### src/rtl/i2c_pkg.sv
// Shared types for the I2C command sequencer: command/response layouts and FSM encoding.
package i2c_pkg;
   localparam int ADDR_W  = 7;
   localparam int MEM_W   = 5;
   localparam int DATA_W  = 8;
   localparam int RETRY_W = 2;
   localparam int CMD_W   = ADDR_W + 1 + MEM_W + DATA_W;

   typedef struct packed {
      logic [ADDR_W-1:0] addr;
      logic              rw;        // 1 = write, 0 = read
      logic [MEM_W-1:0]  mem_addr;
      logic [DATA_W-1:0] wdata;
   } cmd_t;

   typedef struct packed {
      logic [DATA_W-1:0]  rdata;
      logic               ack_err;
      logic               timeout;
      logic               rw;
      logic [RETRY_W-1:0] retries;
   } rsp_t;

   typedef enum logic [2:0] {
      S_IDLE,
      S_ISSUE,
      S_WAIT_BUSY,
      S_WAIT_DONE,
      S_RESP
   } state_t;
endpackage

### src/rtl/i2c_cmd_seq_if.sv
// Command, response and downstream-master signal bundle for i2c_cmd_seq.
interface i2c_cmd_seq_if;
   import i2c_pkg::*;

   logic                cmd_valid;
   logic                cmd_ready;
   logic [ADDR_W-1:0]   cmd_addr;
   logic                cmd_rw;
   logic [MEM_W-1:0]    cmd_mem_addr;
   logic [DATA_W-1:0]   cmd_wdata;

   logic                rsp_valid;
   logic                rsp_ready;
   logic [DATA_W-1:0]   rsp_rdata;
   logic                rsp_ack_err;
   logic                rsp_timeout;
   logic                rsp_rw;
   logic [RETRY_W-1:0]  rsp_retries;

   logic                m_en;
   logic [ADDR_W-1:0]   m_addr;
   logic                m_rw;
   logic [MEM_W-1:0]    m_mem_addr;
   logic [DATA_W-1:0]   m_data_wr;
   logic                m_busy;
   logic                m_ack_err;
   logic [DATA_W-1:0]   m_data_rd;

   // sequencer side
   modport slave (
      input  cmd_valid, cmd_addr, cmd_rw, cmd_mem_addr, cmd_wdata,
      output cmd_ready,
      output rsp_valid, rsp_rdata, rsp_ack_err, rsp_timeout, rsp_rw, rsp_retries,
      input  rsp_ready,
      output m_en, m_addr, m_rw, m_mem_addr, m_data_wr,
      input  m_busy, m_ack_err, m_data_rd
   );

   // command producer / response consumer / I2C master side
   modport master (
      output cmd_valid, cmd_addr, cmd_rw, cmd_mem_addr, cmd_wdata,
      input  cmd_ready,
      input  rsp_valid, rsp_rdata, rsp_ack_err, rsp_timeout, rsp_rw, rsp_retries,
      output rsp_ready,
      input  m_en, m_addr, m_rw, m_mem_addr, m_data_wr,
      output m_busy, m_ack_err, m_data_rd
   );
endinterface

### src/rtl/i2c_cmd_fifo.sv
// Command FIFO: power-of-two depth, pointers wrap naturally, push and pop may coincide.
module i2c_cmd_fifo #(
   parameter int DEPTH = 4,
   parameter int WIDTH = 21
) (
   input  logic                     clk,
   input  logic                     rst,
   input  logic                     push,
   input  logic [WIDTH-1:0]         wdata,
   input  logic                     pop,
   output logic [WIDTH-1:0]         rdata,
   output logic                     full,
   output logic                     empty,
   output logic [$clog2(DEPTH):0]   level
);
   localparam int PTR_W = $clog2(DEPTH);
   localparam int LVL_W = PTR_W + 1;

   logic [WIDTH-1:0] mem [DEPTH];
   logic [PTR_W-1:0] wr_ptr, rd_ptr;
   logic             push_ok, pop_ok;

   assign full    = (level == LVL_W'(DEPTH));
   assign empty   = (level == '0);
   assign push_ok = push & ~full;
   assign pop_ok  = pop & ~empty;
   assign rdata   = mem[rd_ptr];

   always_ff @(posedge clk)
      if (push_ok) mem[wr_ptr] <= wdata;

   always_ff @(posedge clk or negedge rst) begin
      if (!rst) begin
         wr_ptr <= '0;
         rd_ptr <= '0;
         level  <= '0;
      end else begin
         if (push_ok) wr_ptr <= wr_ptr + 1'b1;
         if (pop_ok)  rd_ptr <= rd_ptr + 1'b1;
         case ({push_ok, pop_ok})
            2'b10:   level <= level + 1'b1;
            2'b01:   level <= level - 1'b1;
            default: level <= level;
         endcase
      end
   end
endmodule

### src/rtl/i2c_cmd_seq.sv
// Queues I2C commands and drives one transfer at a time into a downstream byte master.
// Define I2C_SEQ_RETRY_EN to reissue NACKed transfers up to MAX_RETRY times.
module i2c_cmd_seq
   import i2c_pkg::*;
#(
   parameter int DEPTH     = 4,
   parameter int START_TO  = 8,
   parameter int MAX_RETRY = 2
) (
   input  logic                   clk,
   input  logic                   rst,
   i2c_cmd_seq_if.slave           bus,
   output logic [$clog2(DEPTH):0] fifo_level,
   output logic                   idle
);
   localparam int TO_W = $clog2(START_TO + 1);
`ifdef I2C_SEQ_RETRY_EN
   localparam int RETRIES = MAX_RETRY;
`else
   // retry disabled: a NACK is reported on the first attempt
   localparam int RETRIES = 0 * MAX_RETRY;
`endif

   state_t             state;
   cmd_t               cmd_in, fifo_head, cmd_q;
   rsp_t               rsp_q;
   logic               full, empty, push, pop;
   logic               m_en_q, rsp_valid_q;
   logic [TO_W-1:0]    to_cnt;
   logic [RETRY_W-1:0] retry_cnt;

   assign cmd_in        = {bus.cmd_addr, bus.cmd_rw, bus.cmd_mem_addr, bus.cmd_wdata};
   assign bus.cmd_ready = rst & ~full;
   assign push          = bus.cmd_valid & bus.cmd_ready;
   assign pop           = (state == S_IDLE) & ~empty & ~bus.m_busy;

   i2c_cmd_fifo #(.DEPTH(DEPTH), .WIDTH(CMD_W)) u_fifo (
      .clk   (clk),
      .rst   (rst),
      .push  (push),
      .wdata (cmd_in),
      .pop   (pop),
      .rdata (fifo_head),
      .full  (full),
      .empty (empty),
      .level (fifo_level)
   );

   always_ff @(posedge clk or negedge rst) begin
      if (!rst) begin
         state       <= S_IDLE;
         cmd_q       <= '0;
         rsp_q       <= '0;
         m_en_q      <= 1'b0;
         rsp_valid_q <= 1'b0;
         to_cnt      <= '0;
         retry_cnt   <= '0;
      end else begin
         case (state)
            S_IDLE: if (pop) begin
               cmd_q     <= fifo_head;
               retry_cnt <= '0;
               m_en_q    <= 1'b1;
               state     <= S_ISSUE;
            end
            S_ISSUE: begin
               m_en_q <= 1'b0;
               to_cnt <= '0;
               state  <= S_WAIT_BUSY;
            end
            S_WAIT_BUSY: begin
               if (bus.m_busy) begin
                  state <= S_WAIT_DONE;
               end else if (to_cnt == TO_W'(START_TO - 1)) begin
                  // master never started: report, never retried
                  rsp_q       <= '{rdata: '0, ack_err: 1'b0, timeout: 1'b1,
                                   rw: cmd_q.rw, retries: retry_cnt};
                  rsp_valid_q <= 1'b1;
                  state       <= S_RESP;
               end else begin
                  to_cnt <= to_cnt + 1'b1;
               end
            end
            S_WAIT_DONE: if (!bus.m_busy) begin
               if (bus.m_ack_err && (retry_cnt < RETRY_W'(RETRIES))) begin
                  retry_cnt <= retry_cnt + 1'b1;
                  m_en_q    <= 1'b1;
                  state     <= S_ISSUE;
               end else begin
                  rsp_q.rdata   <= (!cmd_q.rw && !bus.m_ack_err) ? bus.m_data_rd : '0;
                  rsp_q.ack_err <= bus.m_ack_err;
                  rsp_q.timeout <= 1'b0;
                  rsp_q.rw      <= cmd_q.rw;
                  rsp_q.retries <= retry_cnt;
                  rsp_valid_q   <= 1'b1;
                  state         <= S_RESP;
               end
            end
            S_RESP: if (bus.rsp_ready) begin
               rsp_valid_q <= 1'b0;
               state       <= S_IDLE;
            end
            default: state <= S_IDLE;
         endcase
      end
   end

   assign bus.m_en        = m_en_q;
   assign bus.m_addr      = cmd_q.addr;
   assign bus.m_rw        = cmd_q.rw;
   assign bus.m_mem_addr  = cmd_q.mem_addr;
   assign bus.m_data_wr   = cmd_q.wdata;

   assign bus.rsp_valid   = rsp_valid_q;
   assign bus.rsp_rdata   = rsp_q.rdata;
   assign bus.rsp_ack_err = rsp_q.ack_err;
   assign bus.rsp_timeout = rsp_q.timeout;
   assign bus.rsp_rw      = rsp_q.rw;
   assign bus.rsp_retries = rsp_q.retries;

   assign idle = empty & (state == S_IDLE);
endmodule

### src/flat_wrapper.sv
// flat-port wrapper written by rule: the top's interface ports become plain ports
module i2c_cmd_seq_flat import i2c_pkg::*;
#(
   parameter int DEPTH     = 4,
   parameter int START_TO  = 8,
   parameter int MAX_RETRY = 2
)
  (clk, rst, fifo_level, idle, bus_cmd_valid, bus_cmd_addr, bus_cmd_rw, bus_cmd_mem_addr, bus_cmd_wdata, bus_cmd_ready, bus_rsp_valid, bus_rsp_rdata, bus_rsp_ack_err, bus_rsp_timeout, bus_rsp_rw, bus_rsp_retries, bus_rsp_ready, bus_m_en, bus_m_addr, bus_m_rw, bus_m_mem_addr, bus_m_data_wr, bus_m_busy, bus_m_ack_err, bus_m_data_rd);
  i2c_cmd_seq_if bus_i ();
  input  logic clk;
  input  logic rst;
  output logic [$clog2(DEPTH):0] fifo_level;
  output logic idle;
  input wire logic [$bits(bus_i.cmd_valid)-1:0] bus_cmd_valid;
  input wire logic [$bits(bus_i.cmd_addr)-1:0] bus_cmd_addr;
  input wire logic [$bits(bus_i.cmd_rw)-1:0] bus_cmd_rw;
  input wire logic [$bits(bus_i.cmd_mem_addr)-1:0] bus_cmd_mem_addr;
  input wire logic [$bits(bus_i.cmd_wdata)-1:0] bus_cmd_wdata;
  output wire logic [$bits(bus_i.cmd_ready)-1:0] bus_cmd_ready;
  output wire logic [$bits(bus_i.rsp_valid)-1:0] bus_rsp_valid;
  output wire logic [$bits(bus_i.rsp_rdata)-1:0] bus_rsp_rdata;
  output wire logic [$bits(bus_i.rsp_ack_err)-1:0] bus_rsp_ack_err;
  output wire logic [$bits(bus_i.rsp_timeout)-1:0] bus_rsp_timeout;
  output wire logic [$bits(bus_i.rsp_rw)-1:0] bus_rsp_rw;
  output wire logic [$bits(bus_i.rsp_retries)-1:0] bus_rsp_retries;
  input wire logic [$bits(bus_i.rsp_ready)-1:0] bus_rsp_ready;
  output wire logic [$bits(bus_i.m_en)-1:0] bus_m_en;
  output wire logic [$bits(bus_i.m_addr)-1:0] bus_m_addr;
  output wire logic [$bits(bus_i.m_rw)-1:0] bus_m_rw;
  output wire logic [$bits(bus_i.m_mem_addr)-1:0] bus_m_mem_addr;
  output wire logic [$bits(bus_i.m_data_wr)-1:0] bus_m_data_wr;
  input wire logic [$bits(bus_i.m_busy)-1:0] bus_m_busy;
  input wire logic [$bits(bus_i.m_ack_err)-1:0] bus_m_ack_err;
  input wire logic [$bits(bus_i.m_data_rd)-1:0] bus_m_data_rd;
  assign bus_i.cmd_valid = bus_cmd_valid;
  assign bus_i.cmd_addr = bus_cmd_addr;
  assign bus_i.cmd_rw = bus_cmd_rw;
  assign bus_i.cmd_mem_addr = bus_cmd_mem_addr;
  assign bus_i.cmd_wdata = bus_cmd_wdata;
  assign bus_cmd_ready = bus_i.cmd_ready;
  assign bus_rsp_valid = bus_i.rsp_valid;
  assign bus_rsp_rdata = bus_i.rsp_rdata;
  assign bus_rsp_ack_err = bus_i.rsp_ack_err;
  assign bus_rsp_timeout = bus_i.rsp_timeout;
  assign bus_rsp_rw = bus_i.rsp_rw;
  assign bus_rsp_retries = bus_i.rsp_retries;
  assign bus_i.rsp_ready = bus_rsp_ready;
  assign bus_m_en = bus_i.m_en;
  assign bus_m_addr = bus_i.m_addr;
  assign bus_m_rw = bus_i.m_rw;
  assign bus_m_mem_addr = bus_i.m_mem_addr;
  assign bus_m_data_wr = bus_i.m_data_wr;
  assign bus_i.m_busy = bus_m_busy;
  assign bus_i.m_ack_err = bus_m_ack_err;
  assign bus_i.m_data_rd = bus_m_data_rd;
  i2c_cmd_seq #(.DEPTH(DEPTH), .START_TO(START_TO), .MAX_RETRY(MAX_RETRY)) u_core (.clk(clk), .rst(rst), .bus(bus_i), .fifo_level(fifo_level), .idle(idle));
endmodule
### config.mk
export PLATFORM = ihp-sg13g2
export DESIGN_NAME = i2c_cmd_seq_flat
export DESIGN_NICKNAME = d
export VERILOG_FILES = /design/src/rtl/i2c_pkg.sv /design/src/rtl/i2c_cmd_seq_if.sv /design/src/rtl/i2c_cmd_fifo.sv /design/src/rtl/i2c_cmd_seq.sv /design/src/flat_wrapper.sv
export SDC_FILE = /design/constraint.sdc
export NUM_CORES = 1
export LEC_CHECK = 0
export ABC_AREA = 0
export BUFFER_PORTS_ARGS = -buffer_cell sg13g2_buf_2
export CAP_MARGIN = 0
export CELL_PAD_IN_SITES_DETAIL_PLACEMENT = 1
export CELL_PAD_IN_SITES_GLOBAL_PLACEMENT = 1
export CORE_ASPECT_RATIO = 0.7
export CORE_MARGIN = 20
export CORE_UTILIZATION = 38
export DETAILED_ROUTE_END_ITERATION = 10
export GPL_TIMING_DRIVEN = 0
export PLACE_DENSITY_LB_ADDON = 0.1
export RECOVER_POWER = 50
export SLEW_MARGIN = 10
export SYNTH_ARGS = -nofsm -noshare
export SYNTH_HDL_FRONTEND = slang
export SYNTH_SLANG_ARGS = --single-unit
### constraint.sdc
create_clock -name clk -period 1.6 [get_ports clk]
set_input_delay 0.32 -clock clk [delete_from_list [all_inputs] [get_ports clk]]
set_output_delay 0.32 -clock clk [all_outputs]
set_load 0.02 [all_outputs]
# After elaboration in Yosys (flattened, before gate mapping)
# Memories as Yosys holds them, arrays and structs flattened. A register that Yosys moved wholly into a read port is not among the register bits.
# Index checks and enable logic that the tools add are counted.
# totals
mem_bits_rw	84
elab_cells	84
output_inout_bits	41
reg_bits	29
n_memories	1
# op_classes
n_addsub	5
n_eq_ne	15
n_bitwise	10
muxes	24
n_reduce_logical	17
# mem_list
name	depth	word_bits	read_ports	rd_clocked_by_memory_dff	wr	line_no	text
u_core.u_fifo.mem	4	21	1	1	1	i2c_cmd_fifo.sv:19	logic [WIDTH-1:0] mem [DEPTH];
# ops
op	n
$mux 13	3
$pmux 13 s2	1
$mux 3	5
$pmux 3 s5	1
$ne 2x2->1 const B	5
$mux 4	2
$mux 8	1
$pmux 4 s2	1
$reduce_and 4->1	2
$reduce_bool 2->1	4
$and 1x1->1	7
$mux 1	7
$eq 3x2->1 const B	2
$eq 3x3->1 const B	2
$logic_not 3->1	2
$pmux 3 s2	1
$reduce_and 5->1	1
$add 2x1->2 const B	2
$add 4x1->4 const B	1
$eq 4x3->1 const B	1
$reduce_and 2->1	2
$add 3x1->3 const B	1
$eq 3x1->1 const B	1
$logic_not 1->1	3
11 further kinds	13

# Logic depth before layout (Yosys ltp)
# Gate-level depths: netlist (run 1).
# depth
word_depth	7
mapped_depth	7
mapped_depth_nobuf	4

# By module
# From an unflattened synthesis (run 1), not the netlist that was laid out.
# unflattened
cells_unflattened	402
hier_area_um2	10768.4
# by_module_without_submodules
module	cells_each	seq_area_each_um2	area_per_inst_um2	instances
i2c_cmd_fifo	253	4458.0	7526.1	1
i2c_cmd_seq	149	2008.5	3242.3	1

# Least setup slack after synthesis (run 1)
# No wires, ideal clock.
# synth_timing
path_type	register to register
startpoint	register u_core.u_fifo.level[1]
endpoint	memory u_core.u_fifo.mem[3][0]
required_time_ps	1478
setup_slack_ps	500
setup_ps	122
t_arrival_ps	978
path_buffers	3
period_less_slack_ps	1100
path_stages_with_launch	8
path_cell_list	dfrbpq_1 > buf_8 > nor2_2 > a21oi_2 > and3_1 > buf_2 > buf_8 > mux2_1
# synth_via
elab_chain_len	7
# synth_lines
element	line_no	text
start, declared	i2c_cmd_fifo.sv:14	output logic [$clog2(DEPTH):0] level
start signal, assigned	i2c_cmd_fifo.sv:41	2'b10: level <= level + 1'b1;
start signal, assigned	i2c_cmd_fifo.sv:42	2'b01: level <= level - 1'b1;
start signal, assigned	i2c_cmd_fifo.sv:43	default: level <= level;
$eq 3x3->1 *	i2c_cmd_fifo.sv:23	assign full = (level == LVL_W'(DEPTH));
$not 1->1 *	i2c_cmd_fifo.sv:25, i2c_cmd_seq.sv:33	
$and 1x1->1	i2c_cmd_seq.sv:33	assign bus.cmd_ready = rst & ~full;
$and 1x1->1	i2c_cmd_seq.sv:34	assign push = bus.cmd_valid & bus.cmd_ready;
$and 1x1->1 *	i2c_cmd_fifo.sv:25	assign push_ok = push & ~full;
$mux 1 *	i2c_cmd_fifo.sv:30	if (push_ok) mem[wr_ptr] <= wdata;
$mux 1 (not written as such) *	i2c_cmd_fifo.sv:30	
end, declared	i2c_cmd_fifo.sv:19	
# Every way passes the cells marked *; elsewhere a longest branch is shown, timed or not.

# Final worst setup path (run 1)
# layout_timing
startpoint	register u_core.state[1]
endpoint	register u_core.cmd_q, in the netlist u_core.bus.m_data_wr[1]
# layout_via
elab_chain_len	4
# layout_lines
element	line_no	text
start, declared	i2c_cmd_seq.sv:24	state_t state;
start signal, assigned	i2c_cmd_seq.sv:51	state <= S_IDLE;
start signal, assigned	i2c_cmd_seq.sv:64	state <= S_ISSUE;
start signal, assigned	i2c_cmd_seq.sv:69	state <= S_WAIT_BUSY;
$logic_not 3->1 *	i2c_cmd_seq.sv:35, i2c_cmd_seq.sv:59	
$and 1x1->1 (2 in series)	i2c_cmd_seq.sv:35	assign pop = (state == S_IDLE) & ~empty & ~bus.m_busy;
$reduce_and 2->1 (no source line) *	--	
end signal, assigned	i2c_cmd_seq.sv:61	cmd_q <= fifo_head;
end, declared	i2c_cmd_seq.sv:25	cmd_t cmd_in, fifo_head, cmd_q;
# Marks and branches as above.
# A chain may end at the register's enable or synchronous reset.

==> impl_metrics.csv, run 1 <==
group,metric,value,unit
clocking,clk_latency,0.37,ns
sta,finalSetupViolations,0,
synth,ys_ff_latch,132,
drt,post_drt_wl_per_cell,31.6,um
floorplanning,core_region_area,27400,um2
global_routing,grt.metal4_usage,0.00148,
pwr,power.total,14.8,mW
run_status,run_status,"finished, violations left",
global_routing,first_global_vias,4260,
global_routing,grt-busiest-layer,"Metal2",
global_routing,largest_net_degree_at_the_start_of_global_routing,17,
final_layout,area_delta_synth_final,27.1,%
pwr,power.static_leakage,909,nW
clocking,max-clock-path-buffers,3,
floorplanning,dieArea,43900,um2
worst_setup_path,critical_path.endpoint_type,"flop",
clocking,tritoncts_num_sinks,132,
place,preCtsSetupSlack,-0.810,ns
floorplanning,well_taps,0,
final_layout,multi_input_comb_area,3850,um2
drt,drt-vias-per-instance,5.72,
worst_setup_path,crit_path_max_fanout,8,
clocking,cts.hold.buffers_added,0,
worst_setup_path,r2r.worst_path.cells,8,
synth,synth.yosys.seq_area_share,0.596,
global_routing,grt_first_pass_wirelength,31700,um
floorplanning,initial_utilization,0.396,
flow_run,timing.max_cap.violations,0,
floorplanning,floorplan.io_pins,76,
clocking,tritoncts.num_buffers,49,
pwr,vdd.ir_drop.worst,10.6,mV
pwr,power.density,1070,nW/um2
synth,synth_cell_type_count,35,
clocking,cts.htree.levels,5,
drt,remaining_number_of_nets_flagged_by_the_antenna_check_after_routing,0,
sta,achievable-frequency,678,MHz
clocking,cts_tree,"built",
final_layout,num-nets-final,678,
synth,synth_area_per_cell,26.7,um2
place,gp_routability_congestion,0.484,
synth,synthTopCellsByArea,"sg13g2_dfrbpq_1 60%, sg13g2_mux2_1 19%, sg13g2_mux4_1 7.4%",
sta,timing.final.crit_share,0.922,
drt,total_iterations_of_the_first_detailed_routing_run,4,
final_layout,n_antenna_cell,0,
hold_path,hold_depth,2,
floorplanning,floorplan.die.height,181,um
synth,synth_top_area_frac,0.596,
global_routing,use_metal2,0.153,
place,detailedPlacementHpwl,15400,um
final_layout,layout-drive-gt1-share,0.197,
global_routing,grt_use_total,0.0638,
drt,detail_route.iter0.violations,163,
place,port-buffer-count,73,
sta,grt_setup_unrepaired,"false",
final_layout,leading_cell_types_in_the_layout_fill_and_taps_excluded,"132 x sg13g2_dfrbpq_1, 115 x sg13g2_mux2_1, 84 x sg13g2_tiehi, 66 x sg13g2_buf_1, 51 x sg13g2_buf_2",
sta,final-hold-violation-count,0,
clocking,cts-root-buf,"sg13g2_buf_8",
worst_setup_path,critical_path_arrival,1.72,ns
sta,fanout_violations,1,
synth,syn-instance-count,406,
hold_path,hp-class,"input pin to flop",
drt,drt-total-wl,20400,um
final_layout,fill_count,1649,
floorplanning,floorplan.die.width,242,um
synth,synth_top_area_cell,"sg13g2_dfrbpq_1",
drt,drc,0,
final_layout,mostFrequentLayoutCell,"sg13g2_dfrbpq_1",
floorplanning,placementRows,36,
global_routing,antenna_found_initial,0,
clocking,worst_setup_hold_path_clk_slew,0.02,ns
sta,fin_worst_hold_slack,0.122,ns
worst_setup_path,worstSetupStartpointType,"flop",
final_layout,sequential_cell_area,6470,um2
sta,finClkSkew,0.00860,ns
worst_setup_path,worstSetupPathType,"flop to flop",
synth,synth.yosys.warnings,1,
synth,post_synth_instance_area,10900,um2
sta,slew_viol_final,0,
sta,worst_slew_margin_rel,0.815,
sta,slew_at_the_pin_closest_to_its_max_slew_limit,0.463,ns
run_status,failing_checks,"fanout limit",
sta,layout_min_cycle_time,1.47,ns
drt,vias,3692,
sta,final_critical_path_setup_slack,0.125,ns
global_routing,metal3_usage,0.106,
worst_setup_path,cp.required,1.85,ns
global_routing,overflow,0,
[where the power goes]
| part | internal [mW] | total, mW | switching (mW) |
|---|---|---|---|
| registers | 6.62 | 7.15 | 0.533 |
| logic | 2.05 | 3.51 | 1.46 |
| clock network | 2.96 | 4.16 | 1.19 |
| total | 11.6 | 14.8 | 3.19 |
[synth_stat cells, drive strengths merged]
master	number
xnor2	2
o21ai	7
a21oi	11
inv	8
nor3	6
and3	2
buf	32
mux2	115
a221oi	2
nand2b	4
tielo	1
nand2	11
tiehi	1
a22oi	3
a21o	2
nor4	5
nor2	14
and2	12
or4	2
nand3b	2
mux4	21
nand3	3
or2	3
xor2	2
nor2b	3
dfrbpq	132
[worst paths after layout]
check / startpoint / end / slack, ns
worst max register to register: u_core.state[1]$_DFFE_PN0P_ / u_core.bus.m_data_wr[1]$_DFFE_PN0P_ / 0.13
max in group asynchronous: rst / u_core.bus.rsp_ack_err$_DFFE_PN0P_ / 0.58
worst min register to register: u_core.bus.m_en$_DFFE_PN0P_ / u_core.bus.m_en$_DFFE_PN0P_ / 0.29
worst max-delay path: u_core.state[1]$_DFFE_PN0P_ / u_core.bus.m_data_wr[1]$_DFFE_PN0P_ / 0.13
worst min-delay path: bus_rsp_ready / u_core.state[2]$_DFFE_PN0P_ / 0.12
min in group asynchronous: rst / u_core.bus.rsp_rdata[4]$_DFFE_PN0P_ / 0.19
[worst max-delay path: stages, from the launching register on]
cell	delay (ns)
sg13g2_dfrbpq_1	0.18
sg13g2_buf_8	0.07
sg13g2_buf_1	0.14
sg13g2_or4_1	0.21
sg13g2_buf_4	0.09
sg13g2_nor2_2	0.15
sg13g2_buf_8	0.13
sg13g2_buf_2	0.17
sg13g2_mux2_1	0.20
[layer usage]
metal,share of wire,routed length [um]
Metal2,0.53,10800
Metal3,0.46,9290
Metal4,0.012,254
Metal5,0,0
[area by class of cell]
type                    count  area share
plain buffers              32      0.0326
repair buffers            102      0.0608
multi-input cells         232       0.279
tie cells                  86      0.0452
flip-flops and latches    132       0.469
clock buffers              49       0.109
clock inverters             4     0.00158
inverters                   8     0.00316
[kinds of logic after synthesis]
logic type | synth area share
multiplexers | 0.266
flip-flops | 0.596
AND/OR/NAND/NOR | 0.0600
buffers and inverters | 0.0476
AO/OA/AOI/OAI | 0.0241
XOR/XNOR | 0.00535
other | 0.00134
[state kept, by name, indices dropped and copies added (netlist names), 3 cells and up]
register and count:
u_core.bus.m_addr 7, u_core.state 3, u_core.bus.m_data_wr 8, u_core.u_fifo.mem 84, u_core.bus.m_mem_addr 5, u_core.u_fifo.level 3
u_core.bus.rsp_rdata 8, u_core.to_cnt 4
[metrics by stage]
step / std cells / utilization / cell area, um2 / TNS (ns)
4_1_cts: 645 / 0.507 / 13900 / 0
3_5_place_dp: 591 / 0.449 / 12300 / -49.30
2_1_floorplan: 490 / - / 11500 / 0
6_report: 645 / 0.503 / 13800 / 0
3_3_place_gp: 563 / 0.442 / 12100 / -28.32
5_1_grt: 645 / 0.503 / 13800 / 0
[repair_timing]
action                     CTS  global route
setup endpoints to repair   83            23
setup buffers                2             0
pin swaps                    0             2
resized for setup           11             4
Power figures use the tool's default switching activity.
==> run 2, diff against run 1 <==
--- a/config.mk
+++ b/config.mk
@@ -11,8 +11,8 @@
 export CELL_PAD_IN_SITES_DETAIL_PLACEMENT = 1
 export CELL_PAD_IN_SITES_GLOBAL_PLACEMENT = 1
 export CORE_ASPECT_RATIO = 0.7
-export CORE_MARGIN = 20
-export CORE_UTILIZATION = 38
+export CORE_MARGIN = 24
+export CORE_UTILIZATION = 53
 export DETAILED_ROUTE_END_ITERATION = 10
 export GPL_TIMING_DRIVEN = 0
 export PLACE_DENSITY_LB_ADDON = 0.1
==> impl_metrics.csv, run 2 (synthesis gave the netlist of run 1 again) <==
group,metric,value,unit
run_status,run_status,"finished, violations left",
run_status,failing_checks,"fanout limit",
sta,grt_setup_unrepaired,"true",
pwr,power.density,1080,nW/um2
worst_setup_path,cp.required,1.85,ns
final_layout,sequential_cell_area,6470,um2
worst_setup_path,critical_path_arrival,1.75,ns
clocking,cts-root-buf,"sg13g2_buf_8",
worst_setup_path,critical_path.endpoint_type,"flop",
clocking,cts.htree.levels,5,
sta,finalSetupViolations,0,
drt,drc,0,
clocking,clk_latency,0.37,ns
clocking,cts.hold.buffers_added,0,
place,gp_routability_congestion,0.493,
sta,slew_at_the_pin_closest_to_its_max_slew_limit,0.491,ns
floorplanning,core_region_area,20000,um2
final_layout,num-nets-final,678,
clocking,tritoncts_num_sinks,132,
final_layout,flip_flop_count_of_the_largest_register_all_copies_and_words_added,84,
floorplanning,well_taps,0,
final_layout,post-route-util,0.691,
sta,fanout_violations,1,
floorplanning,floorplan.io_pins,76,
global_routing,grt_first_pass_wirelength,32200,um
global_routing,grt.metal4_usage,0.00215,
drt,drt-vias-per-instance,5.78,
sta,timing.final.crit_share,0.942,
place,placed_cell_area,12300,um2
final_layout,layout-drive-gt1-share,0.217,
global_routing,first_global_vias,4361,
final_layout,fill_count,1070,
drt,remaining_number_of_nets_flagged_by_the_antenna_check_after_routing,0,
final_layout,mostFrequentLayoutCell,"sg13g2_dfrbpq_1",
pwr,vdd.ir_drop.worst,10.2,mV
worst_setup_path,worstSetupStartpointType,"flop",
pwr,power.static_leakage,441,nW
hold_path,hp-class,"input pin to flop",
final_layout,leading_cell_types_in_the_layout_fill_and_taps_excluded,"132 x sg13g2_dfrbpq_1, 115 x sg13g2_mux2_1, 84 x sg13g2_tiehi, 62 x sg13g2_buf_2, 56 x sg13g2_buf_1",
place,detailedPlacementHpwl,15500,um
place,port-buffer-count,73,
final_layout,area_delta_synth_final,27.4,%
sta,achievable-frequency,664,MHz
drt,total_iterations_of_the_first_detailed_routing_run,4,
clocking,max-clock-path-buffers,3,
global_routing,use_metal2,0.192,
sta,fin_worst_hold_slack,0.119,ns
global_routing,grt-busiest-layer,"Metal2",
drt,post_drt_wl_per_cell,32.4,um
global_routing,largest_net_degree_at_the_start_of_global_routing,17,
final_layout,max_flop_register,"u_core.u_fifo.mem",
sta,layout_min_cycle_time,1.51,ns
drt,detail_route.iter0.violations,153,
floorplanning,placementRows,31,
sta,fin_setup_tns,0,ns
drt,drt-total-wl,20900,um
worst_setup_path,crit_path_max_fanout,8,
floorplanning,floorplan.die.height,168,um
worst_setup_path,worstSetupPathType,"flop to flop",
global_routing,antenna_found_initial,0,
global_routing,grt_use_total,0.0776,
clocking,cts_tree,"built",
floorplanning,initial_utilization,0.542,
sta,worst_slew_margin_rel,0.804,
final_layout,layout.cell_area.non_filler,13800,um2
drt,vias,3730,
clocking,worst_setup_hold_path_clk_slew,0.03,ns
sta,final-hold-violation-count,0,
final_layout,multi_input_comb_area,3870,um2
final_layout,n_antenna_cell,0,
flow_run,timing.max_cap.violations,0,
floorplanning,floorplan.die.width,219,um
floorplanning,dieArea,36700,um2
global_routing,overflow,0,
clocking,tritoncts.num_buffers,49,
global_routing,metal3_usage,0.124,
sta,slew_viol_final,0,
sta,finClkSkew,0.00633,ns
-- run 2: changes by cell type in the layout (fill, tap and decap cells not counted) --
cell,delta
sg13g2_nand2b_1,-1
sg13g2_buf_1,-10
sg13g2_nand2_1,-1
sg13g2_nand2b_2,+1
sg13g2_nor4_2,+1
sg13g2_buf_4,-1
sg13g2_buf_2,+11
sg13g2_nor4_1,-1
sg13g2_nand2_2,+1
-- run 2: per-layer routing --
metal	part of all wire	wire length, um	up-vias
Metal5	0	0	-
Metal4	0.0084	175	0
Metal3	0.43	9100	27
Metal2	0.56	11600	1726
Metal1	-	-	1977
-- run 2: area by class of cell --
cell class | instances | area share
Sequential cell | 132 | 0.468
Multi-Input combinational cell | 232 | 0.280
Clock buffer | 49 | 0.109
Timing Repair Buffer | 102 | 0.0610
Tie cell | 86 | 0.0451
Buffer | 32 | 0.0331
Inverter | 8 | 0.00315
Clock inverter | 4 | 0.00157
-- run 2: per-stage QoR --
stage / worst slack [ns] / total power, mW / std cells
detailed placement: -0.755 / 10.9 / 591
floorplan: 0.500 / 9.75 / 490
finish: 0.0934 / 14.9 / 645
CTS: 0.0165 / 15.1 / 642
global route: -0.00352 / 15.6 / 645
global placement: -0.367 / 10.6 / 563
-- run 2: what timing repair did --
action,4_1_cts,5_1_grt
gates resized for setup,9,4
endpoints found under the setup margin,82,19
pin swaps,0,1
setup buffers,0,3
-- run 2: critical path, cell delays in order (launching register included) --
cell	delay, ns
sg13g2_dfrbpq_1	0.17
sg13g2_buf_4	0.08
sg13g2_buf_1	0.16
sg13g2_a21oi_2	0.23
sg13g2_and3_1	0.17
sg13g2_buf_2	0.11
sg13g2_buf_8	0.09
sg13g2_buf_2	0.17
sg13g2_mux2_1	0.20
-- run 2: worst paths after layout --
| check | slack, ns | end | start | depth (start not counted) |
|---|---|---|---|---|
| max | 0.09 | u_core.u_fifo.mem[3][16]$_DFFE_PP_ | u_core.u_fifo.level[2]$_DFFE_PN0P_ | 8 |
| min | 0.12 | u_core.state[2]$_DFFE_PN0P_ | bus_rsp_ready | 2 |
| max reg2reg | 0.09 | u_core.u_fifo.mem[3][16]$_DFFE_PP_ | u_core.u_fifo.level[2]$_DFFE_PN0P_ | 8 |
| min reg2reg | 0.29 | u_core.to_cnt[3]$_DFFE_PN0P_ | u_core.to_cnt[3]$_DFFE_PN0P_ | 1 |
| max in group asynchronous | 0.85 | u_core.bus.m_addr[4]$_DFFE_PN0P_ | rst | 3 |
| min in group asynchronous | 0.25 | u_core.u_fifo.level[1]$_DFFE_PN0P_ | rst | 1 |
-- run 2: power by group --
group | switching [mW] | internal (mW)
Combinational | 1.52 | 2.08
Clock | 1.21 | 2.97
Sequential | 0.560 | 6.62
==> run 3, diff against run 2 <==
--- a/config.mk
+++ b/config.mk
@@ -12,7 +12,7 @@
 export CELL_PAD_IN_SITES_GLOBAL_PLACEMENT = 1
 export CORE_ASPECT_RATIO = 0.7
 export CORE_MARGIN = 24
-export CORE_UTILIZATION = 53
+export CORE_UTILIZATION = 23
 export DETAILED_ROUTE_END_ITERATION = 10
 export GPL_TIMING_DRIVEN = 0
 export PLACE_DENSITY_LB_ADDON = 0.1
==> impl_metrics.csv, run 3 (synthesis gave the netlist of run 1 again) <==
group,metric,value,unit
flow_run,timing.max_cap.violations,0,
worst_setup_path,worstSetupStartpoint,"u_core.u_fifo.rd_ptr[0]$_DFFE_PN0P_",
sta,slew_at_the_pin_closest_to_its_max_slew_limit,0.512,ns
place,detailedPlacementHpwl,17000,um
drt,vias,3639,
floorplanning,dieArea,70700,um2
drt,detail_route.iter0.violations,79,
worst_setup_path,cp_common_cell,"sg13g2_buf_2",
clocking,worst_setup_hold_path_clk_slew,0.03,ns
drt,drc,0,
floorplanning,placementRows,47,
hold_path,hp-start,"bus_rsp_ready",
drt,remaining_number_of_nets_flagged_by_the_antenna_check_after_routing,0,
worst_setup_path,slowest_stage,"sg13g2_buf_1",
global_routing,largest_net_degree_at_the_start_of_global_routing,17,
floorplanning,core_region_area,46000,um2
sta,timing.final.crit_share,0.916,
final_layout,max_flop_register,"u_core.u_fifo.mem",
worst_setup_path,worstSetupPathType,"flop to flop",
final_layout,layout-drive-gt1-share,0.202,
clocking,clk_latency,0.37,ns
global_routing,grt_first_pass_wirelength,33800,um
global_routing,overflow,0,
sta,fanout_violations,1,
worst_setup_path,worstSetupStartpointType,"flop",
clocking,cts_tree,"built",
worst_setup_path,critical_path.reg2reg.startpoint,"u_core.u_fifo.rd_ptr[0]$_DFFE_PN0P_",
sta,fin_setup_tns,0,ns
drt,post_drt_wl_per_cell,35.0,um
floorplanning,initial_utilization,0.236,
place,port-buffer-count,73,
run_status,run_status,"finished, violations left",
sta,finalSetupViolations,0,
hold_path,hp-class,"input pin to flop",
final_layout,num-nets-final,681,
clocking,max-clock-path-buffers,3,
global_routing,grt_use_total,0.0440,
sta,final-hold-violation-count,0,
run_status,failing_checks,"fanout limit",
sta,finClkSkew,0.00726,ns
sta,worst_slew_margin_rel,0.796,
final_layout,area_delta_synth_final,27.6,%
worst_setup_path,crit_family,"buffers and inverters",
sta,grt_setup_unrepaired,"false",
worst_setup_path,max_stage_delay,0.43,ns
final_layout,post-route-util,0.301,
pwr,power.total,14.9,mW
worst_setup_path,crit_path_max_fanout,8,
drt,drt-total-wl,22600,um
drt,drt-vias-per-instance,5.62,
global_routing,antenna_found_initial,0,
worst_setup_path,critPathBufInv,3,
pwr,power.density,1080,nW/um2
drt,total_iterations_of_the_first_detailed_routing_run,2,
pwr,power.static_leakage,2070,nW
global_routing,first_global_vias,4284,
sta,slew_viol_final,0,
clocking,cts.htree.levels,5,
clocking,tritoncts.num_buffers,49,
clocking,cts-root-buf,"sg13g2_buf_8",
worst_setup_path,critical_path_arrival,1.71,ns
final_layout,leading_cell_types_in_the_layout_fill_and_taps_excluded,"132 x sg13g2_dfrbpq_1, 115 x sg13g2_mux2_1, 84 x sg13g2_tiehi, 67 x sg13g2_buf_1, 52 x sg13g2_buf_2",
final_layout,flip_flop_count_of_the_largest_register_all_copies_and_words_added,84,
worst_setup_path,cp.required,1.85,ns
place,gp_routability_congestion,0.503,
sta,layout_min_cycle_time,1.47,ns
floorplanning,well_taps,0,
final_layout,mostFrequentLayoutCell,"sg13g2_dfrbpq_1",
pwr,vdd.ir_drop.worst,5.84,mV
clocking,tritoncts_num_sinks,132,
floorplanning,floorplan.die.width,308,um
sta,achievable-frequency,682,MHz
floorplanning,floorplan.io_pins,76,
worst_setup_path,worstPathCellList,"buf_2 -> buf_2 -> buf_1 -> mux4_1 -> mux2_1",
floorplanning,floorplan.die.height,230,um
final_layout,n_antenna_cell,0,
sta,fin_worst_hold_slack,0.111,ns
worst_setup_path,critical_path.endpoint_type,"flop",
-- run 3: per-layer routing --
| metal | vias to the layer above | global-route usage | routed length, um |
|---|---|---|---|
| Metal5 | - | 0 | 0 |
| Metal3 | 4 | 0.0768 | 10800 |
| Metal4 | 0 | 0 | 13 |
| Metal1 | 1986 | - | - |
| Metal2 | 1649 | 0.102 | 11900 |
-- run 3: worst register-to-register path, delay by kind of cell, from the launching register on --
family | cells | stage delay (ns)
buf+inv | 3 | 0.71
mux | 2 | 0.47
flops | 1 | 0.17
-- run 3: timing repair --
action                                 4_1_cts  5_1_grt
hold buffers                                 0        0
gates resized for setup                     11        3
setup buffers                                1        4
pin swaps                                    0        2
endpoints found under the hold margin        0        0
setup endpoints to repair                   90       36
-- run 3: area by class of cell --
type	instances	area, um2
Inverter	8	43.5
Timing Repair Buffer	105	891
Buffer	32	446
Clock buffer	49	1500
Tie cell	86	624
Fill cell	3120	32200
Multi-Input combinational cell	232	3860
Sequential cell	132	6470
Clock inverter	4	21.8
-- run 3: worst paths after layout --
path                       slack (ns)  depth (start not counted)                                   to
max                              0.13                          5  u_core.bus.m_data_wr[4]$_DFFE_PN0P_
min                              0.11                          2          u_core.state[2]$_DFFE_PN0P_
max reg2reg                      0.13                          5  u_core.bus.m_data_wr[4]$_DFFE_PN0P_
min reg2reg                      0.28                          2          u_core.bus.m_en$_DFFE_PN0P_
max in group asynchronous        0.50                          5  u_core.bus.rsp_rdata[2]$_DFFE_PN0P_
min in group asynchronous        0.19                          1  u_core.u_fifo.rd_ptr[0]$_DFFE_PN0P_
-- run 3: where the power goes --
group / switching (mW) / internal (mW)
logic: 1.51 / 2.08
clock network: 1.25 / 2.97
registers: 0.520 / 6.61
-- run 3: stage by stage --
stage,instances,worst slack [ns],instance area [um2]
after detailed placement,591,-0.835,12300
after global routing,648,0.0139,13900
after global placement,563,-0.525,12100
after floorplan,490,0.500,11500
after CTS,644,0.0321,13900
final,648,0.134,13900
